==> src/rtl/clock_pkg.sv <==
// Shared definitions for the time-of-day counter: set-mode encoding, field limits
// and a small binary-to-BCD helper used to build counter constants.
package clock_pkg;

  typedef enum logic [1:0] {
    MODE_RUN     = 2'b00,
    MODE_SET_HR  = 2'b01,
    MODE_SET_MIN = 2'b10
  } mode_t;

  localparam int unsigned SEC_MAX   = 32'd59;
  localparam int unsigned MIN_MAX   = 32'd59;
  localparam int unsigned HR_MAX_24 = 32'd23;
  localparam int unsigned HR_MAX_12 = 32'd12;

  // Binary 0..99 to packed two-digit BCD {tens, ones}.
  function automatic logic [7:0] bin2bcd(input logic [6:0] v);
    return {4'(v / 7'd10), 4'(v % 7'd10)};
  endfunction

endpackage

==> src/rtl/bcd2_counter.sv <==
// Two-digit BCD counter that steps MIN_VAL..MAX_VAL and wraps; load has priority
// over inc, and wrap pulses one cycle after an increment taken from MAX_VAL.
module bcd2_counter
  import clock_pkg::*;
#(
  parameter int unsigned MIN_VAL   = 32'd0,
  parameter int unsigned MAX_VAL   = 32'd59,
  parameter int unsigned RESET_VAL = 32'd0
) (
  input  logic       clk,
  input  logic       rst,
  input  logic       inc,
  input  logic       load,
  input  logic [7:0] load_bcd,
  output logic [3:0] tens,
  output logic [3:0] ones,
  output logic       at_max,
  output logic       wrap
);

  localparam logic [7:0] MIN_BCD = bin2bcd(7'(MIN_VAL));
  localparam logic [7:0] MAX_BCD = bin2bcd(7'(MAX_VAL));
  localparam logic [7:0] RST_BCD = bin2bcd(7'(RESET_VAL));

  logic [3:0] tens_r;
  logic [3:0] ones_r;
  logic       wrap_r;
  logic [7:0] next_s;

  assign at_max = ({tens_r, ones_r} == MAX_BCD);

  // Next BCD value for an increment, wrapping back to the minimum.
  always_comb begin
    next_s = {tens_r, ones_r};
    if (at_max) begin
      next_s = MIN_BCD;
    end else if (ones_r == 4'd9) begin
      next_s = {tens_r + 4'd1, 4'd0};
    end else begin
      next_s = {tens_r, ones_r + 4'd1};
    end
  end

  // Digit registers and the registered wrap pulse.
  always_ff @(posedge clk) begin
    if (rst) begin
      {tens_r, ones_r} <= RST_BCD;
      wrap_r           <= 1'b0;
    end else if (load) begin
      {tens_r, ones_r} <= load_bcd;
      wrap_r           <= 1'b0;
    end else if (inc) begin
      {tens_r, ones_r} <= next_s;
      wrap_r           <= at_max;
    end else begin
      wrap_r           <= 1'b0;
    end
  end

  assign tens = tens_r;
  assign ones = ones_r;
  assign wrap = wrap_r;

endmodule

==> src/rtl/time_of_day_counter.sv <==
// Wall-clock HH:MM:SS in BCD driven by a one-second tick, with a button-driven
// set mode (hours, then minutes), edit blink flag and rollover pulses.
module time_of_day_counter
  import clock_pkg::*;
#(
  parameter bit          HOUR_24    = 1'b1,
  parameter int unsigned RESET_HOUR = 32'd0
) (
  input  logic       clk,
  input  logic       rst,
  input  logic       tick,
  input  logic       mode_btn,
  input  logic       inc_btn,
  output logic [3:0] hr_tens,
  output logic [3:0] hr_ones,
  output logic [3:0] min_tens,
  output logic [3:0] min_ones,
  output logic [3:0] sec_tens,
  output logic [3:0] sec_ones,
  output logic       pm,
  output logic [1:0] mode,
  output logic       blink,
  output logic       min_carry,
  output logic       day_carry
);

  localparam int unsigned HR_MIN = HOUR_24 ? 32'd0 : 32'd1;
  localparam int unsigned HR_MAX = HOUR_24 ? HR_MAX_24 : HR_MAX_12;

  mode_t mode_r;
  logic  blink_r;
  logic  pm_r;
  logic  day_carry_r;

  logic  run_tick_s;
  logic  sec_max_s, min_max_s, hr_max_s;
  logic  sec_inc_s, min_inc_s, hr_inc_s;
  logic  sec_load_s;
  logic  hr_is_11_s;
  logic  pm_toggle_s;
  logic  day_carry_s;
  logic  min_wrap_s, hr_wrap_s;
  logic  unused_wrap_s;

  // A tick coinciding with mode_btn in RUN is dropped in favour of the transition.
  assign run_tick_s  = (mode_r == MODE_RUN) && tick && !mode_btn;
  assign sec_inc_s   = run_tick_s;
  assign min_inc_s   = (run_tick_s && sec_max_s) ||
                       ((mode_r == MODE_SET_MIN) && inc_btn && !mode_btn);
  assign hr_inc_s    = (run_tick_s && sec_max_s && min_max_s) ||
                       ((mode_r == MODE_SET_HR) && inc_btn && !mode_btn);
  assign sec_load_s  = (mode_r == MODE_SET_MIN) && mode_btn;
  assign hr_is_11_s  = (hr_tens == 4'd1) && (hr_ones == 4'd1);
  assign pm_toggle_s = !HOUR_24 && hr_inc_s && hr_is_11_s;
  // End of day: 23:59:59 in 24h, 11:59:59 pm in 12h.
  assign day_carry_s = run_tick_s && sec_max_s && min_max_s &&
                       (HOUR_24 ? hr_max_s : (hr_is_11_s && pm_r));
  assign unused_wrap_s = min_wrap_s | hr_wrap_s;

  bcd2_counter #(.MIN_VAL(32'd0), .MAX_VAL(SEC_MAX), .RESET_VAL(32'd0)) u_sec (
    .clk(clk), .rst(rst), .inc(sec_inc_s), .load(sec_load_s), .load_bcd(8'h00),
    .tens(sec_tens), .ones(sec_ones), .at_max(sec_max_s), .wrap(min_carry)
  );

  bcd2_counter #(.MIN_VAL(32'd0), .MAX_VAL(MIN_MAX), .RESET_VAL(32'd0)) u_min (
    .clk(clk), .rst(rst), .inc(min_inc_s), .load(1'b0), .load_bcd(8'h00),
    .tens(min_tens), .ones(min_ones), .at_max(min_max_s), .wrap(min_wrap_s)
  );

  bcd2_counter #(.MIN_VAL(HR_MIN), .MAX_VAL(HR_MAX), .RESET_VAL(RESET_HOUR)) u_hr (
    .clk(clk), .rst(rst), .inc(hr_inc_s), .load(1'b0), .load_bcd(8'h00),
    .tens(hr_tens), .ones(hr_ones), .at_max(hr_max_s), .wrap(hr_wrap_s)
  );

  // Set-mode FSM, blink, pm flag and the end-of-day pulse.
  always_ff @(posedge clk) begin
    if (rst) begin
      mode_r      <= MODE_RUN;
      blink_r     <= 1'b0;
      pm_r        <= 1'b0;
      day_carry_r <= 1'b0;
    end else begin
      day_carry_r <= day_carry_s;
      if (pm_toggle_s) begin
        pm_r <= ~pm_r;
      end
      case (mode_r)
        MODE_RUN: begin
          blink_r <= 1'b0;
          if (mode_btn) begin
            mode_r <= MODE_SET_HR;
          end
        end
        MODE_SET_HR: begin
          if (tick) begin
            blink_r <= ~blink_r;
          end
          if (mode_btn) begin
            mode_r <= MODE_SET_MIN;
          end
        end
        MODE_SET_MIN: begin
          if (mode_btn) begin
            mode_r  <= MODE_RUN;
            blink_r <= 1'b0;
          end else if (tick) begin
            blink_r <= ~blink_r;
          end
        end
        default: begin
          mode_r  <= MODE_RUN;
          blink_r <= 1'b0;
        end
      endcase
    end
  end

  assign pm        = pm_r;
  assign mode      = mode_r;
  assign blink     = blink_r;
  assign day_carry = day_carry_r;

endmodule
==> config.mk <==
export PLATFORM = ihp-sg13g2
export DESIGN_NAME = time_of_day_counter
export DESIGN_NICKNAME = d
export VERILOG_FILES = /design/src/rtl/clock_pkg.sv /design/src/rtl/bcd2_counter.sv /design/src/rtl/time_of_day_counter.sv
export SDC_FILE = /design/constraint.sdc
export NUM_CORES = 1
export LEC_CHECK = 0
export BUFFER_PORTS_ARGS = -buffer_cell sg13g2_buf_2
export CAP_MARGIN = 20
export CORE_AREA = 25 25 103 106
export CTS_BUF_LIST = sg13g2_buf_8
export DETAILED_ROUTE_END_ITERATION = 10
export DIE_AREA = 0 0 128 131
export GPL_TIMING_DRIVEN = 0
export PLACE_DENSITY = 0.76
export SLEW_MARGIN = 10
export SYNTH_ARGS = -nofsm -noshare
export SYNTH_HDL_FRONTEND = slang
export SYNTH_SLANG_ARGS = --single-unit
==> constraint.sdc <==
create_clock -name clk -period 1.3 [get_ports clk]
set_clock_uncertainty 0.05 [all_clocks]
set_input_delay 0.195 -clock clk [delete_from_list [all_inputs] [get_ports clk]]
set_output_delay 0.195 -clock clk [all_outputs]
set_load 0.03 [all_outputs]
# Word level (Yosys, flattened, before mapping)
# Index checks and enable logic that the tools add are counted.
[totals] output_inout_bits=30 register_bits=29 input_bits=5
[classes] addsub=6 mux=13 bitwise_logic=2 n_eq_ne=11 reduce_logical=23
[ops] op="$mux W8" count=6
[ops] op="$add A4 B1 Y4 const B" count=6
[ops] op="$eq A8 B7 Y1 const B" count=2
[ops] op="$eq A4 B4 Y1 const B" count=3
[ops] op="$logic_and A1 B1 Y1" count=10
[ops] op="$eq A8 B6 Y1 const B" count=1
[ops] op="$mux W2" count=3
[ops] op="$ne A2 B2 Y1 const B" count=3
[ops] op="$pmux W2 S3" count=1
[ops] op="$reduce_and A2 Y1" count=3
[ops] op="$reduce_bool A2 Y1" count=3
[ops] op="$reduce_and A3 Y1" count=1
[ops] op="$reduce_or A3 Y1" count=1
[ops] op="$eq A2 B1 Y1 const B" count=1
[ops] op="$eq A2 B2 Y1 const B" count=1
[ops] op="$logic_not A2 Y1" count=1
[ops] op="$logic_or A1 B1 Y1" count=2
[ops] op="$mux W1" count=2
[ops] op="$not A1 Y1" count=2
[ops] op="$pmux W1 S2" count=1
[ops] op="$reduce_or A2 Y1" count=1
[ops] op="$logic_not A1 Y1" count=1

# Depth between registers and ports, before layout
# Gate-level depths: netlist of run 1.
[depth] depth_word=7 mapped_depth=8

# Cells and area by module
# From an unflattened synthesis of run 1, not the netlist that was laid out.
[unflattened] cells_unflattened=237 hier_area_um2=3619.5
[modules_own_cells] module="bcd2_counter at u_min ..." cells_each=71 area_each_um2=1083.2 n_inst=2
[modules_own_cells] module="bcd2_counter at u_hr" cells_each=68 area_each_um2=1028.7 n_inst=1
[modules_own_cells] module="time_of_day_counter" cells_each=27 area_each_um2=424.5 n_inst=1

# Least setup slack after synthesis of run 1
# OpenSTA, ideal clock, no wires.
[synth_timing] path_type="register to register" start="register u_sec.ones_r[0] (netlist: u_sec.ones[0])" end="register u_min.tens_r[1] (netlist: u_min.tens[1])" path_slack_ns=-0.133 t_required_ns=1.125 stages_incl_launch_ff=8 setup_time_ns=0.125 arrival_ns=1.259 cell_sequence="dfrbpq_1 nor2b_1 nand4_1 o21ai_1 buf_4 nand3_1 mux2_1 nor2b_1"
[synth_via] elab_chain_cells=4
[synth_rtl] element="from (decl)" line_no="bcd2_counter.sv:26" source="logic [3:0] ones_r;"
[synth_rtl] element="from (signal assigned)" line_no="bcd2_counter.sv:50" source="{tens_r, ones_r} <= load_bcd;"
[synth_rtl] element="from (signal assigned)" line_no="bcd2_counter.sv:53" source="{tens_r, ones_r} <= next_s;"
[synth_rtl] element="$eq A8 B7 Y1" line_no="bcd2_counter.sv:30" source="assign at_max = ({tens_r, ones_r} == MAX_BCD);"
[synth_rtl] element="$logic_and A1 B1 Y1" line_no="time_of_day_counter.sv:48" source="assign min_inc_s = (run_tick_s && sec_max_s) ||"
[synth_rtl] element="$logic_or A1 B1 Y1" line_no="time_of_day_counter.sv:48"
[synth_rtl] element="$reduce_and A2 Y1 (no source line)"
[synth_rtl] element="to (signal assigned)" line_no="bcd2_counter.sv:50"
[synth_rtl] element="to (signal assigned)" line_no="bcd2_counter.sv:53"
[synth_rtl] element="to (decl)" line_no="bcd2_counter.sv:25" source="logic [3:0] tens_r;"
# No other way between the ends.
# A chain may end at the register's enable or synchronous reset.

# Worst setup path after layout of run 1
[layout_timing] start="input mode_btn" end="register u_min.tens_r[1] (netlist: u_min.tens[1])"
[layout_via] elab_chain_cells=5
[layout_rtl] element="from (decl)" line_no="time_of_day_counter.sv:12" source="input logic mode_btn,"
[layout_rtl] element="$logic_not A1 Y1 (*)" line_no="time_of_day_counter.sv:46, time_of_day_counter.sv:49"
[layout_rtl] element="$logic_and A1 B1 Y1" line_no="time_of_day_counter.sv:46" source="assign run_tick_s = (mode_r == MODE_RUN) && tick && !mode_btn;"
[layout_rtl] element="$logic_and A1 B1 Y1" line_no="time_of_day_counter.sv:48"
[layout_rtl] element="$logic_or A1 B1 Y1 (*)" line_no="time_of_day_counter.sv:48"
[layout_rtl] element="$reduce_and A2 Y1 (no source line) (*)"
# Mark *: on every way between the ends. The rest lies on a longest branch, timed or not.

==> results_dict.tcl, run 1 <==
set metrics [dict create \
    crit_chain "buf_8 -> buf_2 -> nor2b_2 -> nand4_1 -> o21ai_1 -> buf_4 -> buf_8 -> nand3_1 -> mux2_1 -> nor2b_2" \
    cts_made_buffers 9 \
    slew_headroom_pct 89.0 \
    r2r_cells 8 \
    peakVddDrop_mv 7.89 \
    worstMarginPinSlew_ns 0.276 \
    worst_slack_ns -0.0473 \
    cp_max_fo 8 \
    layout.nets 295 \
    gp_congestion 0.484 \
    drtIter0Drc 87 \
    clkTransAtPathRegs_ns 0.03 \
    violations "negative setup slack" \
    busiest_layer "Metal2" \
    crit_end "u_min.tens[1]" \
    power_per_cell_area_nw_per_um2 536 \
    n_tap_cell 0 \
    drv_cap 0 \
    period_minus_slack_ns 1.35 \
    n_fill_cell 315 \
    wl_mm 5.90 \
    fp.coreArea_um2 6130 \
    root_buffer "buf_8" \
    clock.fmax_ghz 0.742 \
    r2r_end "u_min.tens[1]" \
    final_hold_viol_count 0 \
    critPathSlowestCell "nand4_1" \
    syn_inst 192 \
    grt_start_max_net_pins 9 \
    final_util_pct 65.2 \
    path_buf_inv 4 \
    cts_buffer_depth 2 \
    pin_count 35 \
    drv_fanout 0 \
    setup_violations 9 \
    cp.required_ns 1.29 \
    cp-startpoint "mode_btn" \
    arrival_ns 1.34 \
    grt_util_metal3_pct 7.51 \
    antenna_found_initial 0 \
    worstSetupStartpointType "primary input" \
    path_delay_family "simple AND/OR/NAND/NOR gates" \
    die_x_um 128 \
    syn_avg_cell_area_um2 15.5 \
    pre_cts_slack_ns -0.518 \
    initial_core_util_pct 48.4 \
    num_vias 1534 \
    cts_tree "built" \
    drive_gt1_share_pct 24.7 \
    hold_path.class "primary input to register" \
    status "complete, but fails checks" \
    viasPerCell 5.20 \
    drc_errors 0 \
    stdcell_area_um2 4000 \
    ys_ff_latch 29 \
    area_growth_pct 34.9 \
    gr-usage-metal2_pct 13.2 \
    cts.hold.buffers_added 0 \
    ant_nets 0 \
    dieArea_um2 16800 \
    portBuffers 31 \
    yosys.cell_types.count 33 \
    crit_type "primary input to register" \
    ys_seq_area_share_pct 47.9 \
    die_h_um 131 \
    setup.worst_path.end_class "register" \
    path_depth 10 \
    overflow 0 \
    yosys_warnings 1 \
    drtPass1Iterations 4 \
    grt_pass1_vias 1441 \
    clock_latency_ns 0.17 \
    timing.hold.ws_ns 0.213 \
    dp_hpwl_mm 4.24 \
    leakage_uw 0.157 \
    clock_sinks 29 \
    post_dp_cell_area_um2 3500 \
    syn-cell-area_um2 2970 \
    critPathMaxStageDelay_ns 0.19 \
    slew_viol_final 0 \
    post_drt_wl_per_cell_um 20.0 \
    rows 21 \
    rrSetupSlack_ns -0.03 \
    use_metal4_pct 0 \
    htreeDepth 3 \
    rsz0062_at_grt "yes" \
    diodes 0 \
    min_period_over_period_pct 104 \
    grt_pass1_wl_mm 9.22 \
    reg2reg_from "u_sec.ones[3]" \
    track_usage_pct 5.03 \
]
-- worst min-delay path by stage --
stage | from | endpoint | slack, ns | cells after the start
after floorplan | tick | blink | 0.28 | 3
after global placement | mode[1] | mode[0] | 0.25 | 1
after detailed placement | mode[1] | mode[0] | 0.25 | 1
after CTS | tick | blink | 0.21 | 4
after global routing | tick | blink | 0.21 | 4
final | tick | blink | 0.21 | 4
-- flip-flops by register name, summed over array words and instances, names as in the netlist, 2 cells and up --
name	cells
u_hr.tens	4
u_hr.ones	4
u_min.tens	4
u_sec.ones	4
u_sec.tens	4
u_min.ones	4
mode	2
-- metrics by stage --
stage               total power, uW  TNS [ns]  cells
detailed placement             1340     -5.16    256
finish                         2140    -0.230    295
floorplan                      1320   -0.0835    220
global placement               1340     -1.82    251
CTS                            2160    -0.109    289
global route                   2220     -1.15    295
-- synthesized netlist by cell type, drive strengths merged --
library cell	number	area, um2
a21oi	16	145
nand2b	7	63.5
nor3	8	79.8
tielo	1	7.26
nor2b	13	122
nor4	3	32.7
o21ai	13	118
dfrbpq	29	1420
tiehi	1	7.26
or3	1	12.7
xor2	4	58.1
or2	4	39.9
buf	8	83.5
and2	3	27.2
a22oi	3	32.5
inv	15	81.6
nand4	11	120
a21o	2	25.4
nand2	7	50.8
nand3	6	54.4
nand3b	4	50.8
mux2	2	36.3
xnor2	6	87.1
and3	2	25.4
nor2	21	156
or4	2	29.0
-- tightest hold or removal path: stages --
cell and delay [ns]:
buf_2 0.08, xor2_1 0.06, nand2b_1 0.04, a21oi_1 0.03
-- where the power goes --
part	total [uW]	internal (uW)	switching [uW]
clock	796	523	273
sequential	1240	1230	10.2
combinational	109	43.4	65.6
-- per-layer routing --
| layer | wire length, um | up-vias |
|---|---|---|
| Metal1 | - | 849 |
| Metal2 | 3330 | 645 |
| Metal3 | 2410 | 40 |
| Metal4 | 166 | 0 |
| Metal5 | 0 | - |
-- timing repair --
action                     CTS  global route
setup endpoints to repair   15            18
pin swaps                    8            12
resized for setup            8            12
setup buffers               17             7
-- logic make-up after synthesis --
family	synth area share, %
AO/OA/AOI/OAI	10.8
XOR/XNOR	4.89
buffers and inverters	5.57
flip-flops	47.9
multiplexers	1.22
other	0.489
AND/OR/NAND/NOR	29.1
-- cell type report --
class	instances	area (um2)	share of cell area [%]
clock inverters	7	38.1	0.952
flip-flops and latches	29	1440	35.9
repair buffers	60	537	13.4
multi-input cells	138	1400	35.0
clock buffers	9	212	5.31
inverters	15	83.5	2.09
tie cells	30	218	5.44
plain buffers	7	74.4	1.86
-- layout by cell type, fill, tap and decap left out, drive strengths merged --
cell type and n:
mux2 2, nor2 21, or4 2, inv 22
or3 1, a21o 2, and3 2, nand2 7
and2 3, xor2 4, nor3 8, tielo 1
nor4 3, a21oi 16, buf 76, or2 4
nor2b 13, xnor2 6, dfrbpq 29, nand4 11
a22oi 3, nand3b 4, nand3 6, tiehi 29
nand2b 7, o21ai 13
Power figures use the tool's default switching activity.
==> run 2, diff against run 1 <==
Settings changed: REMOVE_ABC_BUFFERS set to 1.
==> results_dict.tcl, run 2 (synthesized netlist as in run 1, its figures left out) <==
set metrics [dict create \
    status "finished, final reports clean" \
    drtIter0Drc 90 \
    grt_pass1_wl_mm 9.19 \
    setup_violations 0 \
    clock_sinks 29 \
    dp_hpwl_mm 4.12 \
    cp_max_fo 7 \
    stdcell_count 290 \
    n_tap_cell 0 \
    ant_nets 0 \
    cts_buffer_depth 2 \
    worstSetupStartpointType "register" \
    final_util_pct 64.2 \
    layout.nets 294 \
    area_growth_pct 32.8 \
    dieArea_um2 16800 \
    critPathSlowestCell "dfrbpq_2" \
    final_hold_viol_count 0 \
    drive_gt1_share_pct 24.8 \
    clock.fmax_ghz 0.771 \
    die_x_um 128 \
    cts_made_buffers 9 \
    root_buffer "buf_8" \
    diodes 0 \
    post_dp_cell_area_um2 3440 \
    post_drt_wl_per_cell_um 20.4 \
    track_usage_pct 4.90 \
    crit_chain "buf_8 -> nor2b_2 -> nand4_1 -> o21ai_1 -> buf_2 -> nand3_1 -> mux2_1 -> nor2b_2" \
    power_per_cell_area_nw_per_um2 539 \
    final_common_cell "buf_2" \
    route.metal4.wl_um 152 \
    path_delay_family "simple AND/OR/NAND/NOR gates" \
    grt_pass1_vias 1497 \
    drc_errors 0 \
    initial_core_util_pct 48.4 \
    critPathMaxStageDelay_ns 0.19 \
    pin_count 35 \
    metal3WireLength_mm 2.32 \
    gr-usage-metal2_pct 13.0 \
    portBuffers 33 \
    clock_latency_ns 0.17 \
    crit_top_cell "nor2b_2" \
    cts.hold.buffers_added 0 \
    min_period_over_period_pct 99.7 \
    drtPass1Iterations 4 \
    drv_cap 0 \
    fp.coreArea_um2 6130 \
    viasPerCell 5.27 \
    setup.worst_path.end_class "register" \
    rrSetupSlack_ns 0.003 \
    hold_path.class "primary input to register" \
    antenna_found_initial 0 \
    crit_type "register to register" \
    placed_cells 252 \
    path_buf_inv 2 \
    clkTransAtPathRegs_ns 0.02 \
    stdcell_area_um2 3940 \
    die_h_um 131 \
    wl_mm 5.91 \
    peakVddDrop_mv 4.20 \
    wl_metal2_mm 3.43 \
    n_fill_cell 317 \
    grt_util_metal3_pct 7.16 \
    slew_viol_final 0 \
    cts_tree "built" \
    leakage_uw 0.159 \
    num_vias 1527 \
    layout_common_cells "37 x buf_2, 29 x tiehi, 27 x buf_1" \
    use_metal4_pct 0 \
    slew_headroom_pct 88.1 \
    drv_fanout 0 \
    cp.required_ns 1.29 \
    gp_congestion 0.486 \
    rsz0062_at_grt "yes" \
    busiest_layer "Metal2" \
    overflow 0 \
    worstMarginPinSlew_ns 0.298 \
    htreeDepth 3 \
    rows 21 \
    period_minus_slack_ns 1.30 \
    arrival_ns 1.29 \
    grt_start_max_net_pins 9 \
]
run 2: cell types whose count changed in the layout (fill, tap and decap cells not counted), sizes merged:
cell  delta
buf      -1
inv      -4
run 2: worst min-delay path: cells and delay by family:
kind / cells / cell delay, ns
compound gates: 1 / 0.03
xor+xnor: 1 / 0.06
buf+inv: 1 / 0.08
simple gates: 1 / 0.04
run 2: report_power, final:
| group | total (uW) | switching [uW] | internal (uW) |
|---|---|---|---|
| Combinational | 106 | 64.6 | 40.9 |
| Sequential | 1240 | 11.3 | 1230 |
| Clock | 777 | 264 | 513 |
run 2: metrics by stage:
| step | power [uW] | hold slack, ns | setup TNS [ns] | setup slack, ns |
|---|---|---|---|---|
| 2_1_floorplan | 1300 | 0.198 | -1.63 | -0.262 |
| 3_3_place_gp | 1330 | 0.278 | -3.68 | -0.418 |
| 3_5_place_dp | 1330 | 0.272 | -3.05 | -0.349 |
| 4_1_cts | 2130 | 0.208 | 0 | 0.000347 |
| 5_1_grt | 2200 | 0.217 | -0.698 | -0.0910 |
| 6_report | 2120 | 0.217 | 0 | 0.00349 |
run 2: cell type report:
| type | instances | area (um2) | area share [%] |
|---|---|---|---|
| sequential | 29 | 1440 | 36.5 |
| multi-input combinational | 138 | 1400 | 35.6 |
| timing repair buffer | 66 | 570 | 14.5 |
| tie | 30 | 218 | 5.52 |
| clock buffer | 9 | 212 | 5.39 |
| inverter | 15 | 83.5 | 2.12 |
| clock inverter | 3 | 16.3 | 0.414 |
run 2: path summary, 6_finish.rpt:
path              endpoint     startpoint  cells past startpoint
max          u_min.tens[1]  u_sec.ones[1]                      8
min                  blink           tick                      4
max reg2reg  u_min.tens[1]  u_sec.ones[1]                      8
min reg2reg        mode[0]        mode[1]                      1
run 2: timing repair:
item,CTS,global route
setup endpoints to repair,16,20
setup buffers,14,12
gates resized for setup,14,10
pin swaps,10,10
run 2: per-layer routing:
metal | part of all wire [%] | vias to the layer above
Metal3 | 39 | 34
Metal1 | - | 849
Metal4 | 2.6 | 0
Metal2 | 58 | 644
Metal5 | 0 | -
==> run 3, diff against run 2 <==
Settings changed: CORE_AREA 25 25 103 106 to 25 25 99 102, DIE_AREA 0 0 128 131 to 0 0 124 127, PLACE_DENSITY 0.76 to 0.81.
Clock period 1.3 ns to 1.2 ns, I/O delays scaled along.
==> results_dict.tcl, run 3 (synthesized netlist as in run 1, its figures left out) <==
set metrics [dict create \
    track_usage_pct 5.31 \
    dieArea_um2 15700 \
    power_frac_comb_pct 5.6 \
    num_vias 1665 \
    hold_depth 4 \
    power_switching_share_pct 16.1 \
    crit_type "register to register" \
    status "complete, but fails checks" \
    reg2reg_from "mode[1]" \
    area_growth_pct 38.4 \
    peakVddDrop_mv 5.12 \
    worstSetupStartpointType "register" \
    cp.required_ns 1.18 \
    dp_hpwl_mm 4.08 \
    gr-usage-metal2_pct 13.7 \
    drtPass1Iterations 4 \
    min_to "blink" \
    grt_util_metal3_pct 8.16 \
    cts_tree "built" \
    pin_count 35 \
    min_period_over_period_pct 113 \
    p_int_uw 1940 \
    antenna_found_initial 0 \
    diodes 0 \
    grt_pass1_wl_mm 9.49 \
    grt_start_max_net_pins 9 \
    n_tap_cell 0 \
    drtIter0Drc 75 \
    seqPwrFrac_pct 58.1 \
    busiest_layer "Metal2" \
    die_x_um 124 \
    clkTransAtPathRegs_ns 0.02 \
    gp_congestion 0.504 \
    use_metal4_pct 0.149 \
    placed_cells 252 \
    final_hold_viol_count 0 \
    stdcell_area_um2 4110 \
    post_dp_cell_area_um2 3440 \
    cts_buffer_depth 2 \
    drv_cap 0 \
    drv_fanout 0 \
    slew_viol_final 0 \
    setup_violations 18 \
    worstMarginPinSlew_ns 0.298 \
    post_drt_wl_per_cell_um 21.1 \
    initial_core_util_pct 56.2 \
    stdcell_count 305 \
    rows 19 \
    drc_errors 0 \
    cts.hold.buffers_added 0 \
    r2r_cells 7 \
    portBuffers 33 \
    fp.coreArea_um2 5270 \
    clkPwrFrac_pct 36.4 \
    rsz0062_at_grt "yes" \
    power_per_cell_area_nw_per_um2 562 \
    rrSetupSlack_ns -0.16 \
    die_h_um 127 \
    power_switching_uw 371 \
    r2r_end "u_hr.tens[1]" \
    layout.nets 309 \
    drive_gt1_share_pct 25.9 \
    violations "negative setup slack" \
    slew_headroom_pct 88.1 \
    root_buffer "buf_8" \
    grt_pass1_vias 1568 \
    cp_max_fo 6 \
    ant_nets 0 \
    period_minus_slack_ns 1.36 \
    cts_made_buffers 9 \
    wl_mm 6.44 \
    leakage_uw 0.0990 \
    min_from "tick" \
    viasPerCell 5.46 \
    htreeDepth 3 \
    n_fill_cell 228 \
    layout_common_cells "39 x buf_1, 39 x buf_2, 29 x tiehi" \
    clock_latency_ns 0.17 \
    final_util_pct 77.8 \
    setup.worst_path.end_class "register" \
    worst_slack_ns -0.162 \
    overflow 0 \
    clock_sinks 29 \
    arrival_ns 1.34 \
    clock.fmax_ghz 0.734 \
    hold_path.class "primary input to register" \
]
[run 3: power by group through the flow]
stage	clock (uW)	combinational (uW)	sequential [uW]
floorplan	0	48.5	1360
global placement	0	89.9	1350
detailed placement	0	96.4	1350
CTS	859	107	1340
global route	899	142	1340
finish	839	128	1340
[run 3: how the worst max path moves through the flow]
stage               endpoint          start  cells past startpoint  slack, ns
2_1_floorplan  u_min.tens[1]  u_sec.ones[0]                      6      -0.36
3_3_place_gp   u_min.tens[1]           tick                      7      -0.51
3_5_place_dp   u_min.tens[1]           tick                      8      -0.43
4_1_cts         u_hr.tens[3]  u_sec.ones[1]                      9      -0.11
5_1_grt         u_hr.ones[1]        mode[1]                      7      -0.32
6_report        u_hr.tens[1]        mode[1]                      7      -0.16
[run 3: metal layers]
| layer | up-vias | share of wire (%) | wire [um] |
|---|---|---|---|
| Metal5 | - | 0 | 0 |
| Metal4 | 0 | 3.8 | 244 |
| Metal3 | 52 | 41 | 2670 |
| Metal2 | 737 | 55 | 3520 |
| Metal1 | 876 | - | - |
[run 3: through the flow]
step	setup WS (ns)	setup TNS, ns	hold WS [ns]	total power, uW
6_report	-0.162	-1.33	0.215	2310
5_1_grt	-0.322	-3.88	0.213	2380
4_1_cts	-0.111	-1.07	0.202	2310
3_5_place_dp	-0.432	-4.57	0.280	1450
3_3_place_gp	-0.507	-5.19	0.276	1440
2_1_floorplan	-0.362	-3.15	0.183	1410
[run 3: final cells by class]
type / count / area (um2) / share of cell area [%]
Clock buffer: 9 / 212 / 5.17
Clock inverter: 3 / 16.3 / 0.398
Inverter: 15 / 85.3 / 2.08
Multi-Input combinational cell: 138 / 1440 / 35.0
Sequential cell: 29 / 1440 / 35.0
Tie cell: 30 / 218 / 5.30
Timing Repair Buffer: 81 / 699 / 17.0
[run 3: critical path: stages, from the launching register on]
cell and delay [ns]:
dfrbpq_2 0.21, nor2_2 0.09, nand4_1 0.17, buf_2 0.12
nor3_2 0.13, or2_1 0.16, nand4_1 0.16, a21oi_1 0.12
[run 3: repair_timing]
action                                  in CTS  in global routing
pin swaps                                   18                 13
resized for setup                           22                 13
setup buffers                               21                 21
gates cloned                                 0                  0
endpoints found under the setup margin      18                 20
